--- src/rtl/alarm_pkg.sv ---
// Shared definitions for the alarm controller: state encodings, BCD time packing, default timing.
// Latency: n/a (constants and a pure helper function only).
// Backpressure: n/a.
package alarm_pkg;

   // FSM state encodings (2-bit, also the externally visible state code)
   localparam logic [1:0] DISARMED = 2'd0;
   localparam logic [1:0] ARMED    = 2'd1;
   localparam logic [1:0] RINGING  = 2'd2;
   localparam logic [1:0] SNOOZE   = 2'd3;

   // BCD time word: {hourMSB,hourLSB,minMSB,minLSB,secMSB,secLSB}, one nibble each
   localparam int TIME_W       = 24;
   localparam int HOUR_MSB_OFS = 20;
   localparam int HOUR_LSB_OFS = 16;
   localparam int MIN_MSB_OFS  = 12;
   localparam int MIN_LSB_OFS  = 8;
   localparam int SEC_MSB_OFS  = 4;
   localparam int SEC_LSB_OFS  = 0;

   // Width of the shared ring/snooze countdown
   localparam int CNT_W = 16;

   // Default timing
   localparam int RING_SEC_DEF   = 60;
   localparam int SNOOZE_SEC_DEF = 300;
   localparam int TONE_DIV_DEF   = 50000;

   // Assemble a packed BCD time word from its six digits
   function automatic logic [TIME_W-1:0] pack_time(input logic [3:0] h1, input logic [3:0] h0,
                                                   input logic [3:0] m1, input logic [3:0] m0,
                                                   input logic [3:0] s1, input logic [3:0] s0);
      logic [TIME_W-1:0] t;
      t = '0;
      t[HOUR_MSB_OFS +: 4] = h1;
      t[HOUR_LSB_OFS +: 4] = h0;
      t[MIN_MSB_OFS  +: 4] = m1;
      t[MIN_LSB_OFS  +: 4] = m0;
      t[SEC_MSB_OFS  +: 4] = s1;
      t[SEC_LSB_OFS  +: 4] = s0;
      return t;
   endfunction

endpackage

--- src/rtl/alarm_controller_tone_gen.sv ---
// Buzzer square-wave generator: toggles its output every TONE_DIV cycles while enabled.
// Latency: first rising edge of out TONE_DIV cycles after en rises.
// Backpressure: none; clears immediately when en drops.
// Ports: clk, reset (sync, active-high), en (run enable), out (square wave, low when disabled).
module tone_gen
   import alarm_pkg::*;
#(
   parameter int TONE_DIV = TONE_DIV_DEF
)(
   input  logic clk,
   input  logic reset,
   input  logic en,
   output logic out
);

   localparam int             W    = (TONE_DIV > 1) ? $clog2(TONE_DIV) : 1;
   localparam logic [W-1:0]   LAST = W'(TONE_DIV - 1);

   logic [W-1:0] tcnt;
   logic         buz;

   always_ff @(posedge clk) begin
      if (reset || !en) begin
         tcnt <= '0;
         buz  <= 1'b0;
      end else if (tcnt == LAST) begin
         tcnt <= '0;
         buz  <= ~buz;
      end else begin
         tcnt <= tcnt + 1'b1;
      end
   end

   // Gating by en keeps the tone silent on the cycle right after leaving RINGING,
   // before the registered clear has taken effect. en is itself a registered decode.
   assign out = buz & en;

endmodule

--- src/rtl/alarm_controller.sv ---
// Alarm sequencer: time-match edge detect, disarmed/armed/ringing/snooze FSM, ring/snooze countdown, buzzer tone.
// Latency: key pulses take effect at the sampling edge; time match rings one edge after cur_time becomes equal.
// Backpressure: none; key pulses are single-cycle events and never stalled.
// Ports: clk, reset (sync, active-high), sec_tick, cur_time/alarm_time (BCD), settime,
//        arm_toggle/snooze/dismiss (key pulses) -> state, armed, ringing, snoozing, buzzer.
module alarm_controller
   import alarm_pkg::*;
#(
   parameter int RING_SEC   = RING_SEC_DEF,
   parameter int SNOOZE_SEC = SNOOZE_SEC_DEF,
   parameter int TONE_DIV   = TONE_DIV_DEF
)(
   input  logic              clk,
   input  logic              reset,
   input  logic              sec_tick,
   input  logic [TIME_W-1:0] cur_time,
   input  logic [TIME_W-1:0] alarm_time,
   input  logic              settime,
   input  logic              arm_toggle,
   input  logic              snooze,
   input  logic              dismiss,
   output logic [1:0]        state,
   output logic              armed,
   output logic              ringing,
   output logic              snoozing,
   output logic              buzzer
);

   localparam logic [CNT_W-1:0] RING_CNT   = CNT_W'(RING_SEC);
   localparam logic [CNT_W-1:0] SNOOZE_CNT = CNT_W'(SNOOZE_SEC);

   logic             match;
   logic             match_q;
   logic             rise;
   logic [CNT_W-1:0] cnt;

   // Only the first cycle of equality triggers, so arming while already equal does not ring.
   assign match = (cur_time == alarm_time);
   assign rise  = match & ~match_q;

   always_ff @(posedge clk) begin
      if (reset) begin
         state   <= DISARMED;
         match_q <= 1'b0;
         cnt     <= '0;
      end else begin
         match_q <= match;
         case (state)
            DISARMED: begin
               if (arm_toggle) state <= ARMED;
            end
            ARMED: begin
               if (arm_toggle) begin
                  state <= DISARMED;
               end else if (rise && !settime) begin
                  state <= RINGING;
                  cnt   <= RING_CNT;      // a coincident sec_tick is not counted
               end
            end
            RINGING: begin
               if (arm_toggle) begin
                  state <= DISARMED;
                  cnt   <= '0;
               end else if (dismiss) begin
                  state <= ARMED;
                  cnt   <= '0;
               end else if (snooze) begin
                  state <= SNOOZE;
                  cnt   <= SNOOZE_CNT;
               end else if (sec_tick) begin
                  if (cnt == CNT_W'(1)) begin
                     state <= ARMED;      // ring timed out
                     cnt   <= '0;
                  end else begin
                     cnt <= cnt - 1'b1;
                  end
               end
            end
            SNOOZE: begin
               if (arm_toggle) begin
                  state <= DISARMED;
                  cnt   <= '0;
               end else if (dismiss) begin
                  state <= ARMED;
                  cnt   <= '0;
               end else if (sec_tick) begin
                  if (cnt == CNT_W'(1)) begin
                     state <= RINGING;    // snooze over, ring again
                     cnt   <= RING_CNT;
                  end else begin
                     cnt <= cnt - 1'b1;
                  end
               end
            end
         endcase
      end
   end

   assign armed    = (state != DISARMED);
   assign ringing  = (state == RINGING);
   assign snoozing = (state == SNOOZE);

   tone_gen #(
      .TONE_DIV (TONE_DIV)
   ) u_tone_gen (
      .clk   (clk),
      .reset (reset),
      .en    (ringing),
      .out   (buzzer)
   );

endmodule

--- config.mk ---
export PLATFORM = ihp-sg13g2
export DESIGN_NAME = alarm_controller
export DESIGN_NICKNAME = d
export VERILOG_FILES = /design/src/rtl/alarm_pkg.sv /design/src/rtl/alarm_controller_tone_gen.sv /design/src/rtl/alarm_controller.sv
export SDC_FILE = /design/constraint.sdc
export NUM_CORES = 1
export LEC_CHECK = 0
export BUFFER_PORTS_ARGS = -buffer_cell sg13g2_buf_4
export CAP_MARGIN = 30
export CORE_ASPECT_RATIO = 1.1
export CORE_MARGIN = 25
export CORE_UTILIZATION = 55
export CTS_CLUSTER_DIAMETER = 60
export DETAILED_ROUTE_END_ITERATION = 8
export PLACE_DENSITY = 0.87
export SETUP_SLACK_MARGIN = 0.2
export SLEW_MARGIN = 0
export SYNTH_ARGS = -nofsm -noshare
export SYNTH_HDL_FRONTEND = slang
export SYNTH_SLANG_ARGS = --single-unit
--- constraint.sdc ---
create_clock -name clk -period 1.7 [get_ports clk]
set_input_delay 0.255 -clock clk [delete_from_list [all_inputs] [get_ports clk]]
set_output_delay 0.255 -clock clk [all_outputs]
set_load 0.005 [all_outputs]
==> results of run 1 <==
## stage by stage
stage	utilization	power (mW)	cells
floorplan	-	1.21	315
global placement	0.716	1.30	379
detailed placement	0.716	1.30	379
CTS	0.737	1.70	392
global route	0.741	1.75	395
finish	0.741	1.69	395
## worst max-delay path, stage by stage (launching register included)
cell      delay (ns)
dfrbpq_1        0.23
nor4_2          0.26
nand2_1         0.27
or2_1           0.19
or2_1           0.12
or3_1           0.13
a21oi_1         0.07
## report_power, final
part / switching [mW] / total, mW / internal, mW
clock network: 0.196 / 0.397 / 0.201
registers: 0.00181 / 1.15 / 1.15
logic: 0.0554 / 0.144 / 0.0884
total: 0.253 / 1.69 / 1.43
## per-layer routing
layer | GRT usage | part of all wire | vias to the layer above
Metal5 | 0 | 0.0012 | -
Metal4 | 0.00198 | 0.036 | 2
Metal3 | 0.107 | 0.42 | 64
Metal2 | 0.183 | 0.54 | 1008
Metal1 | - | - | 1193
## cell usage in the layout, fill, tap and decap left out, types with 4 or more instances in the layout
| cell type | Yosys | layout |
|---|---|---|
| buf_4 | 1 | 69 |
| tiehi | 1 | 36 |
| dfrbpq_1 | 36 | 35 |
| xnor2_1 | 30 | 30 |
| nor2_1 | 30 | 30 |
| a21oi_1 | 22 | 22 |
| o21ai_1 | 20 | 20 |
| nand2_1 | 17 | 17 |
| inv_1 | 12 | 16 |
| nand4_1 | 12 | 12 |
| nor3_1 | 13 | 12 |
| buf_1 | 4 | 12 |
| nand2b_1 | 11 | 11 |
| or2_1 | 9 | 9 |
| xor2_1 | 9 | 9 |
| and2_1 | 8 | 8 |
| nor2b_1 | 7 | 7 |
| nand3_1 | 6 | 6 |
| nor4_2 | 5 | 5 |
| or3_1 | 5 | 5 |
| or4_1 | 4 | 4 |
| nor4_1 | 4 | 4 |
## repair_timing
item / 4_1_cts / 5_1_grt
setup endpoints to repair: 0 / 4
gates resized for setup: 0 / 2
setup buffers: 0 / 3
## path summary, 6_finish.rpt
path | startpoint | cells past startpoint | slack [ns] | endpoint
hold / removal | reset | 4 | 0.31 | cnt[1]
setup reg to reg | cnt[4] | 6 | 0.31 | cnt[14]
setup / recovery | cnt[4] | 6 | 0.31 | cnt[14]
hold reg to reg | cnt[9] | 2 | 0.32 | cnt[9]
## cells by family after synthesis
group,count (synthesis)
buf+inv,18
xor+xnor,39
flops,36
mux,2
other cells,1
simple gates,134
compound gates,50
## cell type report
type | instances | area, µm² | area share
repair buffers | 73 | 967 | 0.173
multi-input cells | 225 | 2370 | 0.425
clock inverters | 4 | 21.8 | 0.00390
flip-flops and latches | 36 | 1770 | 0.316
tie cells | 36 | 261 | 0.0468
inverters | 12 | 65.3 | 0.0117
clock buffers | 9 | 131 | 0.0234
## sequential cells by signal (all words and copies together), names as in the netlist
name and count:
cnt 16, u_tone_gen.buz 1, u_tone_gen.tcnt 16, state 2
match_q 1
==> impl_metrics.py, run 1 <==
metrics = {
    "cells_and_area": {
        "final_cell_area_um2": 5580,
        "areaGrowthSynthToFinish_pct": 31.3,
        "drive_gt1_frac": 0.197,
        "design.final.nets": 448,
        "nFillCells": 343,
        "n_antenna_cell": 0,
    },
    "grt": {
        "grt_pass1_vias": 2341,
        "antenna_found_initial": 0,
        "grtUsageTotal": 0.0705,
        "grt_max_degree": 9,
        "grt_overflow": 0,
        "grt_pass1_wl_mm": 14.8,
    },
    "detailed_routing": {
        "viasPerCell": 5.74,
        "first_iter_violations": 285,
        "dr_wl_metal3_mm": 3.91,
        "num_vias": 2267,
        "drc": 0,
        "post_drt_wl_per_cell_um": 23.5,
        "dr.pass1.iters": 4,
        "wl_metal4_um": 333,
        "finalWirelength_mm": 9.27,
        "antenna_left": 0,
        "wl_metal2_mm": 5.01,
    },
    "logic_synthesis": {
        "synthTopCellsByArea": "dfrbpq_1 41%, xnor2_1 10%, nor2_1 5.1%",
        "synth-xor-area-share": 0.133,
        "ys.flop_type": "dfrbpq_1",
        "ys_seq_area_frac": 0.415,
        "synth_comb_area_leader": "simple AND/OR/NAND/NOR gates",
        "synth-simple-area-share": 0.300,
        "yosys_warnings": 1,
        "syn-cell-area_um2": 4250,
        "syn_area_per_cell_um2": 15.2,
        "synth_common_cells": "36 x dfrbpq_1, 30 x nor2_1, 30 x xnor2_1, 22 x a21oi_1, 20 x o21ai_1",
        "synth_cells": 280,
        "synth.largest_area_cell": "dfrbpq_1",
        "ys_ff_latch": 36,
        "netlist.area_leader.share": 0.415,
        "synth_compound_area_frac": 0.114,
        "yosysUniqueCellTypes": 30,
        "synth_most_common_cell": "dfrbpq_1",
        "synthMuxAreaShare": 0.00854,
    },
    "floorplan": {
        "nWellTaps": 0,
        "start_util": 0.564,
        "io_pins": 61,
        "rows": 24,
        "die-height_um": 142,
        "core_um2": 7530,
        "dieArea_um2": 19000,
        "die_w_um": 134,
    },
    "timing": {
        "holdWs_ns": 0.313,
        "fmax_ghz": 0.717,
        "worst_slew_pin_slew_ns": 0.263,
        "fin_skew_ns": 0.00556,
        "min_period_ns": 1.39,
        "finalHoldViolations": 0,
        "slew-limit-headroom": 0.895,
        "final.setup.worst_slack_ns": 0.306,
        "layout_worst_path_cycle_share": 0.820,
        "finalMaxSlewViolations": 0,
        "fin_tns_setup_ns": 0,
        "drv_fanout": 0,
        "rsz0062_at_grt": "false",
        "setup_viol": 0,
    },
    "power_and_ir_drop": {
        "powerDensity_nw_per_um2": 302,
        "p_leak_nw": 156,
        "peakVddDrop_uv": 2680,
    },
    "clocking": {
        "clkLatencyLatePin_ns": 0.22,
        "clk_pin_slew_ns": 0.04,
        "cts_made_buffers": 9,
        "cts.path.max_buffers": 2,
        "clock-sinks": 36,
        "htree_levels": 3,
        "ctsHoldBuffers": 0,
        "clockRootBuffer": "buf_4",
        "cts_tree": "done",
    },
    "status": {
        "status": "complete, no violations",
    },
    "place": {
        "place.gp.congestion": 0.566,
        "placed_area_um2": 5400,
        "portBuffers": 60,
        "place_ws_ns": 0.107,
        "dp_hpwl_mm": 7.71,
    },
    "flow_run": {
        "drv_cap": 0,
    },
    "worst_setup_path": {
        "critPathArrivalTime_ns": 1.49,
        "cp-end-kind": "register",
        "critPathRequiredTime_ns": 1.80,
        "cp-start-kind": "register",
        "critical_path_class": "register to register",
        "path_max_fanout": 6,
    },
    "worst_hold_path": {
        "hold_class": "primary input to register",
    },
}
Note: power is estimated with default switching activity, not from simulation.
==> run 2: changes to the inputs <==
- ABC_AREA: unset -> 1
- CORE_UTILIZATION: 55 -> 50
- PLACE_DENSITY: 0.87 -> 0.83
- clock period: 1.7 -> 1.2 ns (I/O delays scaled with it)
==> run 2 against run 1 <==
  * Worst setup slack worse by 0.44 ns
  * First-iteration DRC count is 31% higher
  * Clock power is 59% higher
  * Largest power group unchanged
  * The flow now finishes with violations (setup timing)
  * Register-to-register slack worse by 0.44 ns
  * Clock-buffer cell count is 3 higher
  * Final cell count is 34% higher
  * Critical endpoint is now cnt[11]
  * Maximum frequency is 4.2% higher
==> impl_metrics.py, run 2 <==
metrics = {
    "place": {
        "placed_area_um2": 5760,
        "place.gp.congestion": 0.588,
        "portBuffers": 60,
        "dp_hpwl_mm": 8.13,
        "dpl.cell_count": 452,
    },
    "detailed_routing": {
        "first_iter_violations": 373,
        "wl_metal4_mm": 1.54,
        "wl_metal2_mm": 6.58,
        "dr.pass1.iters": 5,
        "num_vias": 3085,
        "post_drt_wl_per_cell_um": 26.2,
        "dr_wl_metal3_mm": 5.66,
        "finalWirelength_mm": 13.8,
        "viasPerCell": 5.84,
        "antenna_left": 0,
        "drc": 0,
    },
    "logic_synthesis": {
        "ys_ff_latch": 36,
        "synth_most_common_cell": "nand2_1",
        "yosys_warnings": 1,
        "synth.largest_area_cell": "dfrbpq_1",
        "yosysUniqueCellTypes": 27,
        "syn-cell-area_um2": 4180,
        "ys.flop_type": "dfrbpq_1",
        "syn_area_per_cell_um2": 13.4,
        "ys_seq_area_frac": 0.422,
        "synth_common_cells": "60 x nand2_1, 40 x inv_1, 40 x nor2_1, 36 x dfrbpq_1, 29 x a21oi_1",
        "netlist.area_leader.share": 0.422,
        "synth_cells": 313,
        "synthTopCellsByArea": "dfrbpq_1 42%, nand2_1 10%, nor2_1 6.9%",
    },
    "power_and_ir_drop": {
        "p_leak_nw": 124,
        "p_seq_frac": 0.652,
        "intPower_mw": 2.07,
        "peakVddDrop_uv": 3270,
        "p_total_mw": 2.49,
        "combPwrFrac": 0.095,
        "p_sw_frac": 0.167,
        "clock_power_share": 0.254,
        "powerDensity_nw_per_um2": 357,
        "switchingPower_mw": 0.415,
    },
    "grt": {
        "grt_overflow": 0,
        "grt_pass1_wl_mm": 18.0,
        "use_metal4": 0.00292,
        "grt_max_degree": 9,
        "grt_pass1_vias": 2720,
        "grtUsageTotal": 0.0793,
        "use_metal3": 0.118,
        "antenna_found_initial": 0,
        "grt_use_metal2": 0.207,
        "busiest_layer": "Metal2",
    },
    "timing": {
        "fin_tns_setup_ns": -1.48,
        "setup_viol": 24,
        "finalHoldViolations": 0,
        "fin_skew_ns": 0.00804,
        "worst_slew_pin_slew_ns": 0.242,
        "finalMaxSlewViolations": 0,
        "min_period_ns": 1.34,
        "slew-limit-headroom": 0.903,
        "final.setup.worst_slack_ns": -0.138,
        "rsz0062_at_grt": "true",
        "fmax_ghz": 0.747,
        "layout_worst_path_cycle_share": 1.11,
        "drv_fanout": 0,
    },
    "worst_setup_path": {
        "cp-start-kind": "register",
        "path_max_fanout": 4,
        "critPathArrivalTime_ns": 1.43,
        "critPathRequiredTime_ns": 1.29,
        "critical_path_class": "register to register",
        "cp-end-kind": "register",
    },
    "clocking": {
        "clock-sinks": 36,
        "ctsHoldBuffers": 0,
        "clkLatencyLatePin_ns": 0.23,
        "clockRootBuffer": "buf_4",
        "htree_levels": 3,
        "cts_tree": "done",
        "clk_pin_slew_ns": 0.05,
        "cts.path.max_buffers": 2,
        "cts_made_buffers": 9,
    },
    "cells_and_area": {
        "final_cells": 528,
        "drive_gt1_frac": 0.405,
        "final_common_cell": "buf_1",
        "n_antenna_cell": 0,
        "design.final.nets": 578,
        "final_cell_mix": "80 x buf_1, 68 x buf_4, 36 x tiehi",
        "areaGrowthSynthToFinish_pct": 66.9,
        "final_cell_area_um2": 6980,
        "largestRegisters": "cnt x16, u_tone_gen.tcnt x16, state x2",
    },
    "floorplan": {
        "core_um2": 7840,
        "rows": 24,
        "io_pins": 61,
        "die_w_um": 137,
        "die-height_um": 146,
        "dieArea_um2": 20000,
        "start_util": 0.534,
        "nWellTaps": 0,
    },
    "status": {
        "status": "complete, but fails checks",
        "violations": "setup timing",
    },
    "worst_hold_path": {
        "hold_class": "primary input to register",
    },
    "flow_run": {
        "drv_cap": 0,
    },
}
run 2: cell types whose count changed after synthesis, sizes merged, moves of 7 or more:
cell / change
a21oi: +7
inv: +28
nand2: +46
nor2: +11
nor3: +12
o21ai: -11
or2: -9
xnor2: -11
run 2: repair_timing:
item | 4_1_cts | 5_1_grt
setup endpoints to repair | 35 | 39
setup buffers | 34 | 26
gates cloned | 0 | 0
pin swaps | 36 | 28
gates resized for setup | 80 | 41
run 2: metrics by stage:
step	util	setup slack, ns	hold slack [ns]
final	0.891	-0.138	0.0884
after global routing	0.891	-0.234	0.0688
after CTS	0.843	-0.0439	0.0831
after detailed placement	0.735	-0.218	0.298
after global placement	0.735	-0.148	0.293
after floorplan	-	-0.0678	0.247
run 2: cell type report:
cell class | instances | area, µm²
clock buffers | 12 | 152
clock inverters | 4 | 21.8
fillers | 222 | 856
inverters | 40 | 245
multi-input cells | 231 | 2570
flip-flops and latches | 36 | 1770
tie cells | 36 | 261
repair buffers | 169 | 1950
run 2: worst paths after layout:
kind,startpoint,endpoint,cells after the start,slack [ns]
worst max-delay path,cnt[0],cnt[11],12,-0.14
worst min-delay path,reset,cnt[2],2,0.09
worst max register to register,cnt[0],cnt[11],12,-0.14
worst min register to register,cnt[8],cnt[8],2,0.33
run 2: cell families after synthesis:
| kind of cell | Yosys count | share of synthesized area |
|---|---|---|
| AND/OR/NAND/NOR | 162 | 0.327 |
| buffers and inverters | 45 | 0.0616 |
| AO/OA/AOI/OAI | 42 | 0.0950 |
| flip-flops | 36 | 0.422 |
| XOR/XNOR | 27 | 0.0937 |
| other | 1 | 0.00173 |
run 2: power by group through the flow:
stage | registers [mW] | logic (mW) | clock network, mW
2_1_floorplan | 1.64 | 0.0785 | 0
3_3_place_gp | 1.64 | 0.201 | 0
3_5_place_dp | 1.64 | 0.206 | 0
4_1_cts | 1.62 | 0.221 | 0.628
5_1_grt | 1.62 | 0.252 | 0.689
6_report | 1.62 | 0.236 | 0.631
run 2: per-layer routing:
metal,share of wire,up-vias
Metal1,-,1425
Metal2,0.48,1431
Metal3,0.41,224
Metal4,0.11,5
Metal5,0.0022,-
run 2: worst max-delay path, cell delays in order, from the launching register on:
cell and delay [ns]:
dfrbpq_2 0.20, nor2_2 0.10, inv_2 0.05, nor2_2 0.08, nand2b_2 0.07, nor2_2 0.08
nand2_2 0.10, buf_2 0.11, inv_4 0.03, nand3b_1 0.16, a21oi_2 0.12, nand2_2 0.06
a21oi_2 0.06
